===== src/rtl/spi_request_arbiter_if.sv =====
// Link between spi_request_arbiter (master modport) and the shared SPI master
// (slave modport): load/start strobes, transfer config and the read-back byte.
interface spi_request_arbiter_if;
    logic       m_load;
    logic       m_start;
    logic [7:0] m_data_to_write;
    logic [1:0] m_slave_address;
    logic       m_cpol;
    logic       m_cpha;
    logic [7:0] m_data_read;

    modport master (
        output m_load,
        output m_start,
        output m_data_to_write,
        output m_slave_address,
        output m_cpol,
        output m_cpha,
        input  m_data_read
    );

    modport slave (
        input  m_load,
        input  m_start,
        input  m_data_to_write,
        input  m_slave_address,
        input  m_cpol,
        input  m_cpha,
        output m_data_read
    );
endinterface


===== src/rtl/spi_request_arbiter.sv =====
// Round-robin arbiter sharing one SPI master between N_REQ requesters.
// Define SPI_ARB_FIXED_PRIO_EN to make the lowest-index request always win.
module spi_request_arbiter #(
    parameter int N_REQ       = 3,
    parameter int XFER_CYCLES = 20,
    parameter int GAP_CYCLES  = 2
) (
    input  logic                  clk,
    input  logic                  rst_n,
    input  logic [N_REQ-1:0]      req,
    input  logic [8*N_REQ-1:0]    req_data,
    input  logic [N_REQ-1:0]      req_cpol,
    input  logic [N_REQ-1:0]      req_cpha,
    output logic [N_REQ-1:0]      grant,
    output logic [N_REQ-1:0]      done,
    output logic [7:0]            rdata,
    output logic                  busy,
    spi_request_arbiter_if.master spi
);

    localparam int CNT_MAX = (XFER_CYCLES > GAP_CYCLES) ? XFER_CYCLES
                                                         : GAP_CYCLES;
    localparam int CW = $clog2(CNT_MAX + 1);
    localparam logic [CW-1:0] XFER_LAST = CW'(XFER_CYCLES - 1);
    localparam logic [CW-1:0] GAP_LAST =
        CW'((GAP_CYCLES > 0) ? GAP_CYCLES - 1 : 0);

    typedef enum logic [2:0] {
        S_IDLE,
        S_LOAD,
        S_START,
        S_XFER,
        S_DONE,
        S_GAP
    } state_t;

    state_t           state;
    state_t           state_d;
    logic [CW-1:0]    cnt;
    logic [1:0]       owner;
    logic [1:0]       base;
    logic [1:0]       win;
    logic [7:0]       win_data;
    logic             win_cpol;
    logic             win_cpha;
    logic [7:0]       data_q;
    logic [1:0]       addr_q;
    logic             cpol_q;
    logic             cpha_q;
    logic [7:0]       rdata_q;
    logic [N_REQ-1:0] owner_oh;
    logic             arb_fire;
    logic             xfer_end;
    logic             gap_end;
    logic             owned;

    assign arb_fire = (state == S_IDLE) && (|req);
    assign xfer_end = (state == S_XFER) && (cnt == XFER_LAST);
    assign gap_end  = (state == S_GAP) && (cnt == GAP_LAST);

`ifdef SPI_ARB_FIXED_PRIO_EN
    assign base = 2'd0;
`else
    logic [1:0] ptr;

    always_ff @(posedge clk) begin
        if (!rst_n) begin
            ptr <= 2'd0;
        end else if (state == S_DONE) begin
            ptr <= (owner == 2'(N_REQ - 1)) ? 2'd0 : owner + 2'd1;
        end
    end

    assign base = ptr;
`endif

    // Winner = set request with the smallest distance above base, wrapping.
    always_comb begin
        int best;
        int off;
        best     = N_REQ;
        win      = 2'd0;
        win_data = 8'h00;
        win_cpol = 1'b0;
        win_cpha = 1'b0;
        for (int j = 0; j < N_REQ; j++) begin
            off = (j >= int'(base)) ? j - int'(base)
                                    : j + N_REQ - int'(base);
            if (req[j] && off < best) begin
                best = off;
                win  = 2'(j);
            end
        end
        for (int j = 0; j < N_REQ; j++) begin
            if (win == 2'(j)) begin
                win_data = req_data[8*j +: 8];
                win_cpol = req_cpol[j];
                win_cpha = req_cpha[j];
            end
        end
    end

    always_ff @(posedge clk) begin
        if (!rst_n) begin
            state <= S_IDLE;
        end else begin
            state <= state_d;
        end
    end

    always_comb begin
        state_d = state;
        unique case (state)
            S_IDLE:  if (arb_fire) state_d = S_LOAD;
            S_LOAD:  state_d = S_START;
            S_START: state_d = S_XFER;
            S_XFER:  if (xfer_end) state_d = S_DONE;
            S_DONE:  state_d = (GAP_CYCLES == 0) ? S_IDLE : S_GAP;
            S_GAP:   if (gap_end) state_d = S_IDLE;
            default: state_d = S_IDLE;
        endcase
    end

    always_ff @(posedge clk) begin
        if (!rst_n) begin
            cnt     <= '0;
            owner   <= 2'd0;
            data_q  <= 8'h00;
            addr_q  <= 2'd0;
            cpol_q  <= 1'b0;
            cpha_q  <= 1'b0;
            rdata_q <= 8'h00;
        end else begin
            if (state == S_XFER || state == S_GAP) begin
                cnt <= cnt + 1'b1;
            end else begin
                cnt <= '0;
            end
            if (arb_fire) begin
                owner  <= win;
                data_q <= win_data;
                addr_q <= win;
                cpol_q <= win_cpol;
                cpha_q <= win_cpha;
            end
            // Captured on the last XFER edge so rdata is valid with done.
            if (xfer_end) begin
                rdata_q <= spi.m_data_read;
            end
        end
    end

    always_comb begin
        for (int j = 0; j < N_REQ; j++) begin
            owner_oh[j] = (owner == 2'(j));
        end
    end

    assign owned = (state == S_LOAD) || (state == S_START) ||
                   (state == S_XFER) || (state == S_DONE);

    assign grant = owned ? owner_oh : '0;
    assign done  = (state == S_DONE) ? owner_oh : '0;
    assign rdata = rdata_q;
    assign busy  = (state != S_IDLE);

    assign spi.m_load          = (state == S_LOAD);
    assign spi.m_start         = (state == S_START);
    assign spi.m_data_to_write = data_q;
    assign spi.m_slave_address = addr_q;
    assign spi.m_cpol          = cpol_q;
    assign spi.m_cpha          = cpha_q;

`ifndef SYNTHESIS
    ap_load_start_excl: assert property (
        @(posedge clk) !(spi.m_load && spi.m_start));
    ap_grant_onehot: assert property (
        @(posedge clk) $onehot0(grant));
`endif

endmodule


===== src/flat_wrapper.sv =====
// flat-port wrapper written by rule: the top's interface ports become plain ports
module spi_request_arbiter_flat 
#(
    parameter int N_REQ       = 3,
    parameter int XFER_CYCLES = 20,
    parameter int GAP_CYCLES  = 2
)
  (clk, rst_n, req, req_data, req_cpol, req_cpha, grant, done, rdata, busy, spi_m_load, spi_m_start, spi_m_data_to_write, spi_m_slave_address, spi_m_cpol, spi_m_cpha, spi_m_data_read);
  spi_request_arbiter_if spi_i ();
  input  logic clk;
  input  logic rst_n;
  input  logic [N_REQ-1:0] req;
  input  logic [8*N_REQ-1:0] req_data;
  input  logic [N_REQ-1:0] req_cpol;
  input  logic [N_REQ-1:0] req_cpha;
  output logic [N_REQ-1:0] grant;
  output logic [N_REQ-1:0] done;
  output logic [7:0] rdata;
  output logic busy;
  output wire logic [$bits(spi_i.m_load)-1:0] spi_m_load;
  output wire logic [$bits(spi_i.m_start)-1:0] spi_m_start;
  output wire logic [$bits(spi_i.m_data_to_write)-1:0] spi_m_data_to_write;
  output wire logic [$bits(spi_i.m_slave_address)-1:0] spi_m_slave_address;
  output wire logic [$bits(spi_i.m_cpol)-1:0] spi_m_cpol;
  output wire logic [$bits(spi_i.m_cpha)-1:0] spi_m_cpha;
  input wire logic [$bits(spi_i.m_data_read)-1:0] spi_m_data_read;
  assign spi_m_load = spi_i.m_load;
  assign spi_m_start = spi_i.m_start;
  assign spi_m_data_to_write = spi_i.m_data_to_write;
  assign spi_m_slave_address = spi_i.m_slave_address;
  assign spi_m_cpol = spi_i.m_cpol;
  assign spi_m_cpha = spi_i.m_cpha;
  assign spi_i.m_data_read = spi_m_data_read;
  spi_request_arbiter #(.N_REQ(N_REQ), .XFER_CYCLES(XFER_CYCLES), .GAP_CYCLES(GAP_CYCLES)) u_core (.clk(clk), .rst_n(rst_n), .req(req), .req_data(req_data), .req_cpol(req_cpol), .req_cpha(req_cpha), .grant(grant), .done(done), .rdata(rdata), .busy(busy), .spi(spi_i));
endmodule

===== config.mk =====
export PLATFORM = ihp-sg13g2
export DESIGN_NAME = spi_request_arbiter_flat
export DESIGN_NICKNAME = d
export VERILOG_FILES = /design/src/rtl/spi_request_arbiter_if.sv /design/src/rtl/spi_request_arbiter.sv /design/src/flat_wrapper.sv
export SDC_FILE = /design/constraint.sdc
export NUM_CORES = 1
export LEC_CHECK = 0
export BUFFER_PORTS_ARGS = -buffer_cell sg13g2_buf_2
export CORE_MARGIN = 24
export CORE_UTILIZATION = 40
export DETAILED_ROUTE_END_ITERATION = 10
export GPL_ROUTABILITY_DRIVEN = 0
export PLACE_DENSITY = 0.68
export SYNTH_ARGS = -nofsm -noshare
export SYNTH_HDL_FRONTEND = slang
export SYNTH_SLANG_ARGS = --single-unit
export TNS_END_PERCENT = 50

===== constraint.sdc =====
create_clock -name clk -period 1.3 [get_ports clk]
set_clock_uncertainty 0.15 [all_clocks]
set_input_delay 0.13 -clock clk [delete_from_list [all_inputs] [get_ports clk]]
set_output_delay 0.13 -clock clk [all_outputs]
set_load 0.01 [all_outputs]

==> results of run 1 <==
[routing by layer]
layer / vias up / GRT usage [%] / part of all wire, %
Metal5: - / 0 / 0
Metal4: 0 / 0.236 / 6.1
Metal3: 53 / 8.71 / 40
Metal2: 749 / 16.8 / 54
Metal1: 894 / - / -
[how the worst min path moves through the flow]
stage	from	end	slack [ns]	cells past startpoint
floorplan	rst_n	u_core.state[2]$_SDFFE_PN0P_	0.08	2
global placement	u_core.spi.m_data_to_write[6]$_SDFFE_PN0P_	u_core.spi.m_data_to_write[6]$_SDFFE_PN0P_	0.17	2
detailed placement	u_core.spi.m_data_to_write[6]$_SDFFE_PN0P_	u_core.spi.m_data_to_write[6]$_SDFFE_PN0P_	0.17	2
CTS	spi_m_data_read[6]	u_core.rdata[6]$_SDFFE_PN0P_	0.02	3
global route	spi_m_data_read[6]	u_core.rdata[6]$_SDFFE_PN0P_	0.005	3
finish	spi_m_data_read[6]	u_core.rdata[6]$_SDFFE_PN0P_	0.03	3
[power groups by stage]
stage               registers, W  clock network [W]  logic, W
detailed placement       0.00137                  0  0.000333
CTS                      0.00136           0.000494  0.000390
finish                   0.00136           0.000475  0.000405
floorplan                0.00138                  0  0.000149
global placement         0.00137                  0  0.000331
global route             0.00136           0.000532  0.000443
[cells by family after synthesis]
group / after synthesis
AO/OA/AOI/OAI: 55
XOR/XNOR: 6
buffers and inverters: 15
flip-flops: 30
multiplexers: 8
other: 1
AND/OR/NAND/NOR: 54
[per-stage QoR]
stage,hold slack [ns],util (%),std cells
2_1_floorplan,0.0819,-,198
3_3_place_gp,0.172,56.8,278
4_1_cts,0.0155,66.5,320
6_report,0.0285,67.3,324
3_5_place_dp,0.172,56.8,278
5_1_grt,0.00496,67.3,324
[area by class of cell]
class / instances / area, sq um / area share [%]
Clock buffer: 9 / 131 / 2.91
Clock inverter: 2 / 10.9 / 0.243
Inverter: 7 / 38.1 / 0.849
Multi-Input combinational cell: 123 / 1260 / 28.2
Sequential cell: 30 / 1470 / 32.7
Tie cell: 30 / 218 / 4.85
Timing Repair Buffer: 123 / 1360 / 30.2
[repair_timing]
action / CTS / global route
hold buffers: 31 / 0
hold endpoints to repair: 12 / 0
setup buffers: 0 / 4
gates resized for setup: 0 / 5
setup endpoints to repair: 0 / 7
[sequential cells by signal (all words and copies together), names as in the netlist]
register / cells
u_core.spi.m_cpha: 1
u_core.state: 3
u_core.base: 2
u_core.spi.m_data_to_write: 8
u_core.owner: 2
u_core.cnt: 5
u_core.spi.m_cpol: 1
u_core.rdata: 8
[worst register-to-register path: stages (launching register included)]
cell,delay (ns)
sg13g2_dfrbpq_1,0.19
sg13g2_nand2_2,0.07
sg13g2_nor4_2,0.16
sg13g2_nor2b_2,0.17
sg13g2_buf_8,0.10
sg13g2_mux2_1,0.16
sg13g2_and2_1,0.08
[cells in the mapped netlist (all sizes together)]
| library cell | number | area (sq um) |
|---|---|---|
| and2 | 9 | 81.6 |
| inv | 7 | 38.1 |
| nand2b | 4 | 36.3 |
| o21ai | 16 | 145 |
| xnor2 | 2 | 29.0 |
| nand3b | 1 | 12.7 |
| a21o | 1 | 12.7 |
| dlygate4sd2 | 1 | 14.5 |
| nor4 | 3 | 43.5 |
| nand2 | 11 | 83.5 |
| nor2 | 12 | 94.3 |
| nor2b | 4 | 39.9 |
| tiehi | 1 | 7.26 |
| nand4 | 1 | 10.9 |
| mux2 | 8 | 145 |
| nand3 | 3 | 27.2 |
| xor2 | 4 | 58.1 |
| a21oi | 28 | 254 |
| dfrbpq | 30 | 1470 |
| nor3 | 5 | 45.4 |
| and3 | 1 | 12.7 |
| buf | 7 | 72.6 |
| a22oi | 10 | 108 |
==> summary by stage, run 1 <==
Run status
The flow ran to the end, and the final reports show no timing, DRC or antenna violations.

Timing
Setup repair after global routing left no endpoint under its margin. After layout, the worst path uses 92.8% of the clock period. Summed over all failing endpoints, the final setup total negative slack is 0 ns. The hold violation count in the final report is 0. The number of max-fanout violations in the final report was 0. The relative max-transition margin is 90.2%. The max-slew violation count is 0. The shortest period the worst path allows is 1.21 ns. The achievable frequency is 829 MHz. Setup violations remaining at the end of the flow were counted as 0. The slew at the pin with the worst max-slew slack is 0.247 ns. Across all setup checks in the final design, the least slack found is 0.0931 ns.

Critical path
Across all register-to-register paths, the minimum setup slack is 0.11 ns. The family with the most delay on the worst path is simple AND/OR/NAND/NOR gates. The largest individual stage delay along the critical path comes from the cell sg13g2_dfrbpq_1. The launch instance of the worst register-to-register path is u_core.cnt[1]$_SDFF_PN0_.

The number of buffer and inverter stages on the critical path is 1. The worst stage delay on the critical path is 0.19 ns. The sort of element at the end of the critical path is a primary output.

At the worst endpoint, the required time is 1.02 ns. The category of the most critical setup path is reg2out. The critical path ends at grant[0].

The startpoint type of the worst setup path is a register. In this run the critical register-to-register path is captured at u_core.rdata[3]$_SDFFE_PN0P_. The logic depth of the worst register-to-register path is 6. The critical path goes through nor2_2, xnor2_1, nor3_1, buf_2. For the worst setup path, the data arrival time is 0.93 ns. The largest driver fanout on the critical path is 4. The instance count on the critical path is 4. In this run the worst setup path begins at u_core.state[0]$_SDFFE_PN0P_.

Power
Combinational logic burns 18.1% of the power. The static leakage power is 168 nW. The worst voltage drop across the vdd grid is 0.00353 V. The internal power is 0.00179 W.

The power consumption is 0.00224 W. The proportion of total power due to net switching is 19.8%. The total net switching power is 0.000442 W.

The portion of total power attributed to the clock network is 21.3%. The total power divided by cell area is 498 nW/um^2. The part of the power in registers is 60.7%.

Min path
The path class of the tightest hold or removal check is in2reg.

Die
The die is 132 um wide. The number of placement rows is 21. The number of tapcells is 0.

The total I/O pin count is 72. The floorplan step defined a core boundary enclosing 6670 sq um. The effective utilization at floorplan is 42.6%. From bottom edge to top edge, the die measures 132 um. The die covers 17500 sq um.

Clock tree
The later pin in the worst-skew pair is clocked with a latency of 0.22 ns. The clock buffer count from CTS is 9. The count of clock tree sinks is 30.

The total number of H-tree levels is 3. TritonCTS built the clock tree. The buffer cell driving the clock tree root is sg13g2_buf_4. The maximum buffer depth of the clock tree is 2. The CTS clock-pin slew for the worst setup and hold paths is 0.04 ns.

Synthesis
For this run, the number of Yosys warnings is 1. A synthesized cell averages 16.8 sq um. The fraction of the mapped netlist area in simple logic gates is 17.2%. Summing every instance area after synthesis gives 2840 sq um.

The fraction of the mapped netlist area in compound gates is 18.3%. The number of library cell types mapped by synthesis is 29. Sequential cells were found to cover 51.7% of the synthesized design area.

Of the total synthesized cell area, the portion taken by XOR and XNOR cells is 3.06%. The multiplexer area fraction after synthesis is 5.11%. The count of mapped cells out of synthesis is 169.

After synthesis, the largest family of logic cells by area is compound AO/OA/AOI/OAI gates. The post-synthesis register bit count is 30.

Final layout
Fill cells in the final layout number 340. Cells with a size suffix above 1 make up 29.3% of the layout. In the layout the commonest cells are sg13g2_buf_2, sg13g2_dlygate4sd3_1, sg13g2_dfrbpq_1, sg13g2_tiehi, sg13g2_a21oi_1. Leaving out fill and tap cells, the most frequent cell in the layout is sg13g2_buf_2. The net count of the finished layout is 367. The number of diodes is 0. The layout overhead on the synthesized area is 57.9%. The cell area after layout is 4490 sq um.

Route
Dividing the detail-routed via count by the number of cells gives 5.23. The Metal4 layer wire length in the routed design is 481 um. The Metal2 layer wirelength in the final routing is 4.27 mm. For this block, the routed nets add up to 7.89 mm of wire. In the routed design, unresolved DRC markers number 0.

The detailed-routed wire length on Metal3 is 3.14 mm. The first detailed-routing pass took 4 iterations. The wire length per cell after detailed routing is 24.3 um. The number of nets with antenna violations after detailed routing is 0. The first routing iteration left 125 violations. Detailed routing inserted a total of 1696 vias.

GRT
The overall fraction of global-route tracks in use is 6.19%. The number of antenna violations at the first check in global routing is 0. The via count of the first global-routing pass is 1712. The maximum number of pins on one net before global-route repair is 9.

The first global-routing pass estimated 11.5 mm of wire. The total grt overflow is 0.

Placement
The placement-stage worst setup slack is 0.0846 ns. Summed over all nets, the half-perimeter wirelength after detailed placement is 5.65 mm. The number of I/O port buffers is 71. The cell area after placement is 3780 sq um.

Flow run
The count of max-cap constraint violations is 0.
(Power assumes the default switching activity.)
==> run 2: changes to the inputs <==
--- a/config.mk
+++ b/config.mk
@@ -6,11 +6,12 @@
 export NUM_CORES = 1
 export LEC_CHECK = 0
 export BUFFER_PORTS_ARGS = -buffer_cell sg13g2_buf_2
+export CORE_ASPECT_RATIO = 1.1
 export CORE_MARGIN = 24
 export CORE_UTILIZATION = 40
 export DETAILED_ROUTE_END_ITERATION = 10
 export GPL_ROUTABILITY_DRIVEN = 0
-export PLACE_DENSITY = 0.68
+export PLACE_DENSITY = 0.66
 export SYNTH_ARGS = -nofsm -noshare
 export SYNTH_HDL_FRONTEND = slang
 export SYNTH_SLANG_ARGS = --single-unit
==> run 2 against run 1 <==
Power decreased by 0.62%. Largest power group unchanged. Worst hold slack got worse by 0.020 ns. Global-route usage decreased by 0.19 points. Die area about the same. Clock power increased by 2%. Combinational power decreased by 6.4%. Worst setup slack got worse by 0.016 ns. Highest routed layer unchanged. Critical path depth increased by 2. Wire length decreased by 5.0%.
==> summary by stage, run 2 (synthesized netlist as in run 1, its figures left out) <==
Run status
The run finished with clean final reports.

Critical path
The slowest cell on the critical path is sg13g2_dfrbpq_1. The number of buffer and inverter stages on the critical path came to 1 (unchanged). The largest driver fanout on the critical path is 6 (+2).

The arrival time at the worst endpoint is 1.17 ns (+0.24 ns). The worst setup path is launched from a register. Grouping stages by cell kind, the critical path spends the most delay in simple AND/OR/NAND/NOR gates.

The critical path required time is 1.25 ns (+0.23 ns). By startpoint and endpoint, the worst setup path is classified as reg2reg. Walking the worst path, the cells encountered are nor2_2, nand2_1, nand2b_2, buf_1, a21oi_1, a21oi_1. The worst stage delay on the critical path came to 0.22 ns (+0.03 ns). The most common cell type on the critical path is sg13g2_a21oi_1. The sort of element at the end of the critical path is a register.

Power
The total net switching power is 0.000443 W (+0.17%). The worst voltage drop across the vdd grid was 0.00382 V (+8.0%). The static leakage power is 168 nW (+0.41%). The power consumption is 0.00222 W (-0.62%). The combinational cell fraction of total power is 17.0% (-1.1 points).

The part of the power in registers was 61.2% (+0.5 points). The proportion of total power due to net switching is 19.9% (+0.16 points). The total power divided by cell area is 502 nW/um^2 (+0.76%). The internal power was 0.00178 W (-0.82%).

The portion of total power attributed to the clock network is 21.7% (+0.4 points).

Final layout
The area growth from synthesis to layout is 55.7%. The cell area after layout came to 4430 sq um (-1.4%). The most common cell after layout, fill and taps aside is sg13g2_buf_2. Leaving out fill and tap cells, the most frequent cells in the layout are sg13g2_buf_2, sg13g2_dlygate4sd3_1, sg13g2_tiehi, sg13g2_dfrbpq_1, sg13g2_a21oi_1. The number of non-filler instances in the completed layout is 319 (-1.5%). The proportion of layout cells with a drive suffix above 1 was 29.5% (+0.15 points). The number of diodes was 0 (unchanged).

The fill cell instance count of the final layout is 343 (+0.88%). The net count of the finished layout is 362 (-1.4%). The share of the core filled with cells in the final layout is 66.4% (-0.91 points).

Route
The total wirelength of the detailed-routed design is 7.49 mm (-5.0%). In this run the top signal layer used is Metal4. The via density per instance is 5.21 (-0.47%). The detailed-routed wire length on Metal3 came to 3.08 mm (-2.0%). The first-iteration detailed-routing DRC count is 104 (-17%). The Metal2 layer wirelength in the final routing is 4.20 mm (-1.7%).

The wire length per cell after detailed routing was 23.5 um (-3.6%). The total via count in the routed design was 1662 (-2.0%). The Metal4 layer wire length in the routed design was 219 um (-54%). The iteration count of the initial detailed-routing pass is 4 (unchanged). The count of unresolved DRC violations after routing is 0 (unchanged). The number of nets with antenna violations after detailed routing is 0 (unchanged).

Flow run
The count of max-cap constraint violations is 0 (unchanged).

GRT
The overall fraction of global-route tracks in use came to 6.00% (-0.19 points). The total grt overflow is 0 (unchanged). The via count of the first global-routing pass is 1692 (-1.2%). The global-route wire length before repair is 11.1 mm (-3.4%). The number of antenna violations at the first check in global routing is 0 (unchanged). The maximum number of pins on one net before global-route repair came to 9 (unchanged).

Die
The die boundary height was 136 um (+3.1%). The effective utilization at floorplan came to 42.7% (about the same). The number of placement rows came to 22 (+4.8%). The die boundary width is 128 um (-3.0%). The number of tapcells is 0 (unchanged). The area of the placeable core is 6670 sq um (about the same). The die area was 17500 sq um (about the same). The total I/O pin count was 72 (unchanged).

Clock tree
The total number of H-tree levels is 3 (unchanged). The post-CTS setup repair buffer count is 0 (unchanged). The clock latency reported for the late side of the worst-skew pair was 0.22 ns (about the same). Clock tree synthesis selected as its root buffer the cell sg13g2_buf_4. The CTS tree is done. The maximum buffer depth of the clock tree came to 2 (unchanged). The count of clock tree sinks is 30 (unchanged). The clock buffer count from CTS came to 9 (unchanged).

The CTS clock-pin slew for the worst setup and hold paths came to 0.04 ns (about the same).

Placement
The number of I/O port buffers is 71 (unchanged). The cell area after placement is 3780 sq um (-0.19%). The total half-perimeter wirelength after legalization and detailed placement is 5.57 mm (-1.3%). The post-placement cell count is 278 (unchanged).

Timing
The final count of negative-setup-slack endpoints is 0 (unchanged). The slew at the pin with the worst max-slew slack came to 0.212 ns (-0.0348 ns). The shortest period the worst path allows came to 1.22 ns (+0.0160 ns). The hold violation count in the final report is 0 (unchanged).

The max-slew violation count is 0 (unchanged). The number of max-fanout violations in the final report came to 0 (unchanged). The minimum hold slack is 0.00818 ns (-0.0204 ns).

The share of the clock period used by the worst path is 94.1% (+1.2 points). Setup repair after global routing could not meet its margin everywhere. The relative max-transition margin is 91.5% (+1.4 points). The achievable frequency is 818 MHz (-1.3%).

Min path
The class of the tightest hold or removal check is in2reg.
-- run 2: cell types whose count changed in the layout (fill, tap and decap cells not counted) --
cell	delta
sg13g2_buf_1	-3
sg13g2_buf_2	-1
sg13g2_buf_4	+1
sg13g2_buf_8	-1
sg13g2_dfrbpq_1	-1
sg13g2_dfrbpq_2	+1
sg13g2_dlygate4sd3_1	-1
sg13g2_nor3_1	+1
sg13g2_nor3_2	-1
-- run 2: area by class of cell --
| cell class | instances | area (sq um) | area share, % |
|---|---|---|---|
| Clock inverter | 2 | 10.9 | 0.246 |
| Multi-Input combinational cell | 123 | 1260 | 28.4 |
| Inverter | 7 | 38.1 | 0.861 |
| Timing Repair Buffer | 118 | 1300 | 29.4 |
| Sequential cell | 30 | 1470 | 33.2 |
| Tie cell | 30 | 218 | 4.92 |
| Clock buffer | 9 | 131 | 2.95 |
-- run 2: worst paths after layout --
kind	start	end	slack, ns	depth (start not counted)
worst min-delay path	req_data[5]	u_core.spi.m_data_to_write[5]$_SDFFE_PN0P_	0.008	3
worst max-delay path	u_core.state[0]$_SDFFE_PN0P_	u_core.spi.m_data_to_write[7]$_SDFFE_PN0P_	0.08	6
worst max register to register	u_core.state[0]$_SDFFE_PN0P_	u_core.spi.m_data_to_write[7]$_SDFFE_PN0P_	0.08	6
worst min register to register	u_core.spi.m_data_to_write[2]$_SDFFE_PN0P_	u_core.spi.m_data_to_write[2]$_SDFFE_PN0P_	0.18	2
-- run 2: routing by layer --
layer   track usage, %  up-vias
Metal1               -      887
Metal2            16.3      747
Metal3            8.67       28
Metal4               0        0
Metal5               0        -
-- run 2: per-stage QoR --
step / setup slack (ns) / setup TNS [ns]
after floorplan: 0.127 / 0
after global placement: 0.0837 / 0
after detailed placement: 0.0742 / 0
after CTS: 0.0355 / 0
after global routing: -0.0316 / -0.160
final: 0.0771 / 0
-- run 2: worst register-to-register path, stage delays in order (launching register included) --
cell,delay [ns]
sg13g2_dfrbpq_1,0.22
sg13g2_nor2_2,0.12
sg13g2_nand2_1,0.14
sg13g2_nand2b_2,0.16
sg13g2_buf_1,0.14
sg13g2_a21oi_1,0.10
sg13g2_a21oi_1,0.07
-- run 2: what timing repair did --
action / in CTS / in global routing
endpoints found under the hold margin: 14 / 0
resized for setup: 1 / 3
hold buffers: 30 / 0
endpoints found under the setup margin: 2 / 14
-- run 2: power by group through the flow --
stage	combinational, W	sequential [W]	clock [W]
2_1_floorplan	0.000149	0.00138	0
3_3_place_gp	0.000315	0.00137	0
3_5_place_dp	0.000317	0.00137	0
4_1_cts	0.000374	0.00136	0.000494
5_1_grt	0.000422	0.00137	0.000533
6_report	0.000379	0.00136	0.000483
==> run 3: changes to the inputs <==
--- a/config.mk
+++ b/config.mk
@@ -11,6 +11,7 @@
 export CORE_UTILIZATION = 40
 export DETAILED_ROUTE_END_ITERATION = 10
 export GPL_ROUTABILITY_DRIVEN = 0
+export HOLD_SLACK_MARGIN = 0.03
 export PLACE_DENSITY = 0.66
 export SYNTH_ARGS = -nofsm -noshare
 export SYNTH_HDL_FRONTEND = slang
==> run 3 against run 2 <==
Non-clock buffer count increased by 8. Final area grew 3.0%. Wire length increased by 2.1%. Critical path depth unchanged. Sequential cell count stayed put. Critical endpoint unchanged.
==> summary by stage, run 3 (synthesized netlist as in run 1, its figures left out) <==
Critical path
The startpoint identified for the worst register-to-register timing path is u_core.state[0]$_SDFFE_PN0P_. Among all stages on the critical path, the largest delay is contributed by sg13g2_dfrbpq_1. The number of buffer and inverter stages on the critical path was 1 (unchanged). The signal on the critical path passes through nor2_2, nand2_1, nand2b_2, buf_1, a21oi_1, a21oi_1. The family with the most delay on the worst path is simple AND/OR/NAND/NOR gates.

The startpoint type of the worst setup path is a register. The largest driver fanout on the critical path is 6 (unchanged). The most numerous cell type found on the critical path is sg13g2_a21oi_1. Tracing the worst setup path back leads to its startpoint at u_core.state[0]$_SDFFE_PN0P_. STA classifies the critical path endpoint as a register.

The arrival time at the worst endpoint was 1.17 ns (about the same). The critical path in this run is classified as reg2reg. The worst stage delay on the critical path was 0.22 ns (about the same). The critical path required time is 1.25 ns (about the same).

Route
The via density per instance came to 5.19 (-0.33%). The number of nets with antenna violations after detailed routing is 0 (unchanged). The total wirelength of the detailed-routed design was 7.64 mm (+2.1%). The count of unresolved DRC violations after routing was 0 (unchanged). The total via count in the routed design is 1698 (+2.2%).

The wire length per cell after detailed routing is 23.4 um (-0.43%). The iteration count of the initial detailed-routing pass came to 4 (unchanged). The first-iteration detailed-routing DRC count came to 97 (-6.7%).

GRT
The global-route wire length before repair is 11.4 mm (+2.3%). The maximum number of pins on one net before global-route repair is 9 (unchanged). The via count of the first global-routing pass is 1725 (+2.0%). The number of antenna violations at the first check in global routing was 0 (unchanged). The total grt overflow was 0 (unchanged). The overall fraction of global-route tracks in use is 6.14% (+0.14 points).

Clock tree
The clock buffer count from CTS is 9 (unchanged). The maximum buffer depth of the clock tree was 2 (unchanged). The root buffer cell chosen for the clock tree is sg13g2_buf_4. The post-CTS setup repair buffer count is 0 (unchanged). The clock latency reported for the late side of the worst-skew pair is 0.22 ns (about the same). The total number of H-tree levels is 3 (unchanged). TritonCTS built the clock tree. The CTS clock-pin slew for the worst setup and hold paths is 0.04 ns (about the same). The count of clock tree sinks came to 30 (unchanged).

Run status
The flow ran to the end, and the final reports show no timing, DRC or antenna violations.

Die
The die boundary width is 128 um (unchanged). The total I/O pin count is 72 (unchanged). The die boundary height was 136 um (unchanged). The number of tapcells is 0 (unchanged).

The number of placement rows is 22 (unchanged). The die area is 17500 sq um (unchanged). The area of the placeable core is 6670 sq um (unchanged). The effective utilization at floorplan is 42.7% (unchanged).

Final layout
The layout overhead on the synthesized area is 60.3%. The proportion of layout cells with a drive suffix above 1 is 28.7% (-0.72 points). The most common cell after layout, fill and taps aside is sg13g2_buf_2. Leaving out fill and tap cells, the most frequent cells in the layout are sg13g2_buf_2, sg13g2_dlygate4sd3_1, sg13g2_tiehi, sg13g2_dfrbpq_1, sg13g2_a21oi_1. The net count of the finished layout came to 370 (+2.2%). The number of diodes came to 0 (unchanged). The cell area after layout is 4560 sq um (+3.0%).

Timing
The slew at the pin with the worst max-slew slack was 0.212 ns (+0.000000238 ns). The relative max-transition margin was 91.5% (unchanged). The number of max-fanout violations in the final report is 0 (unchanged). The hold violation count in the final report is 0 (unchanged). The final count of negative-setup-slack endpoints is 0 (unchanged). The shortest period the worst path allows is 1.22 ns (-0.000808 ns). Setup repair after global routing could not meet its margin everywhere. The share of the clock period used by the worst path is 94.0% (about the same). The achievable frequency is 818 MHz (about the same). The max-slew violation count is 0 (unchanged).

Placement
The total half-perimeter wirelength after legalization and detailed placement came to 5.57 mm (unchanged). The number of I/O port buffers is 71 (unchanged). The cell area after placement was 3780 sq um (unchanged).

Power
The power consumption is 0.00224 W (+0.76%). The worst voltage drop across the vdd grid is 0.00382 V (+0.12%). The total power divided by cell area is 491 nW/um^2 (-2.1%).

The static leakage power is 165 nW (-2.3%).

Min path
In this run the worst hold path is classified as in2reg. The worst hold path begins at spi_m_data_read[4].

Flow run
The count of max-cap constraint violations was 0 (unchanged).
-- run 3: changes by cell type in the layout (fill, tap and decap cells not counted) --
cell	before	now
sg13g2_dlygate4sd3_1	30	38
-- run 3: per-stage QoR --
step                      std cells  TNS, ns  utilization (%)  setup slack (ns)  hold WS, ns
after floorplan                 198        0                -             0.127       0.0819
after global placement          278        0             56.7            0.0837        0.173
after detailed placement        278        0             56.7            0.0742        0.173
after CTS                       327        0             68.2            0.0355       0.0338
after global routing            327   -0.160             68.4           -0.0316       0.0316
final                           327        0             68.4            0.0779       0.0369
-- run 3: power by group --
part / switching, W / total [W] / internal (W)
Sequential: 0.0000286 / 0.00136 / 0.00133
Combinational: 0.000191 / 0.000394 / 0.000203
Clock: 0.000227 / 0.000484 / 0.000257
-- run 3: worst paths after layout --
kind                                                     end  slack, ns  depth (start not counted)
hold reg to reg   u_core.spi.m_data_to_write[2]$_SDFFE_PN0P_       0.18                          2
hold / removal                  u_core.rdata[4]$_SDFFE_PN0P_       0.04                          3
setup / recovery  u_core.spi.m_data_to_write[7]$_SDFFE_PN0P_       0.08                          6
setup reg to reg  u_core.spi.m_data_to_write[7]$_SDFFE_PN0P_       0.08                          6
-- run 3: per-layer routing --
layer	track usage (%)	vias up	routed length (um)	share of wire [%]
Metal4	0	0	197	2.6
Metal5	0	-	0	0
Metal3	8.79	27	3110	41
Metal1	-	903	-	-
Metal2	16.7	768	4340	57
-- run 3: timing repair --
item	CTS	global route
gates resized for setup	1	3
hold buffers	38	0
endpoints found under the hold margin	17	0
pin swaps	0	0
setup endpoints to repair	2	14
-- run 3: worst reg2reg max path: cells and delay by family, from the launching register on --
family                 cells  stage delay [ns]
DFF                        1             0.22
and+or+nand+nor            3             0.42
AOI/OAI and AO/OA          2             0.17
buffers and inverters      1             0.14
-- run 3: layout make-up --
cell class / instances / area (sq um)
fill: 332 / 2110
sequential: 30 / 1470
timing repair buffer: 126 / 1430
multi-input combinational: 123 / 1260
tie: 30 / 218
clock buffer: 9 / 131
inverter: 7 / 38.1
clock inverter: 2 / 10.9
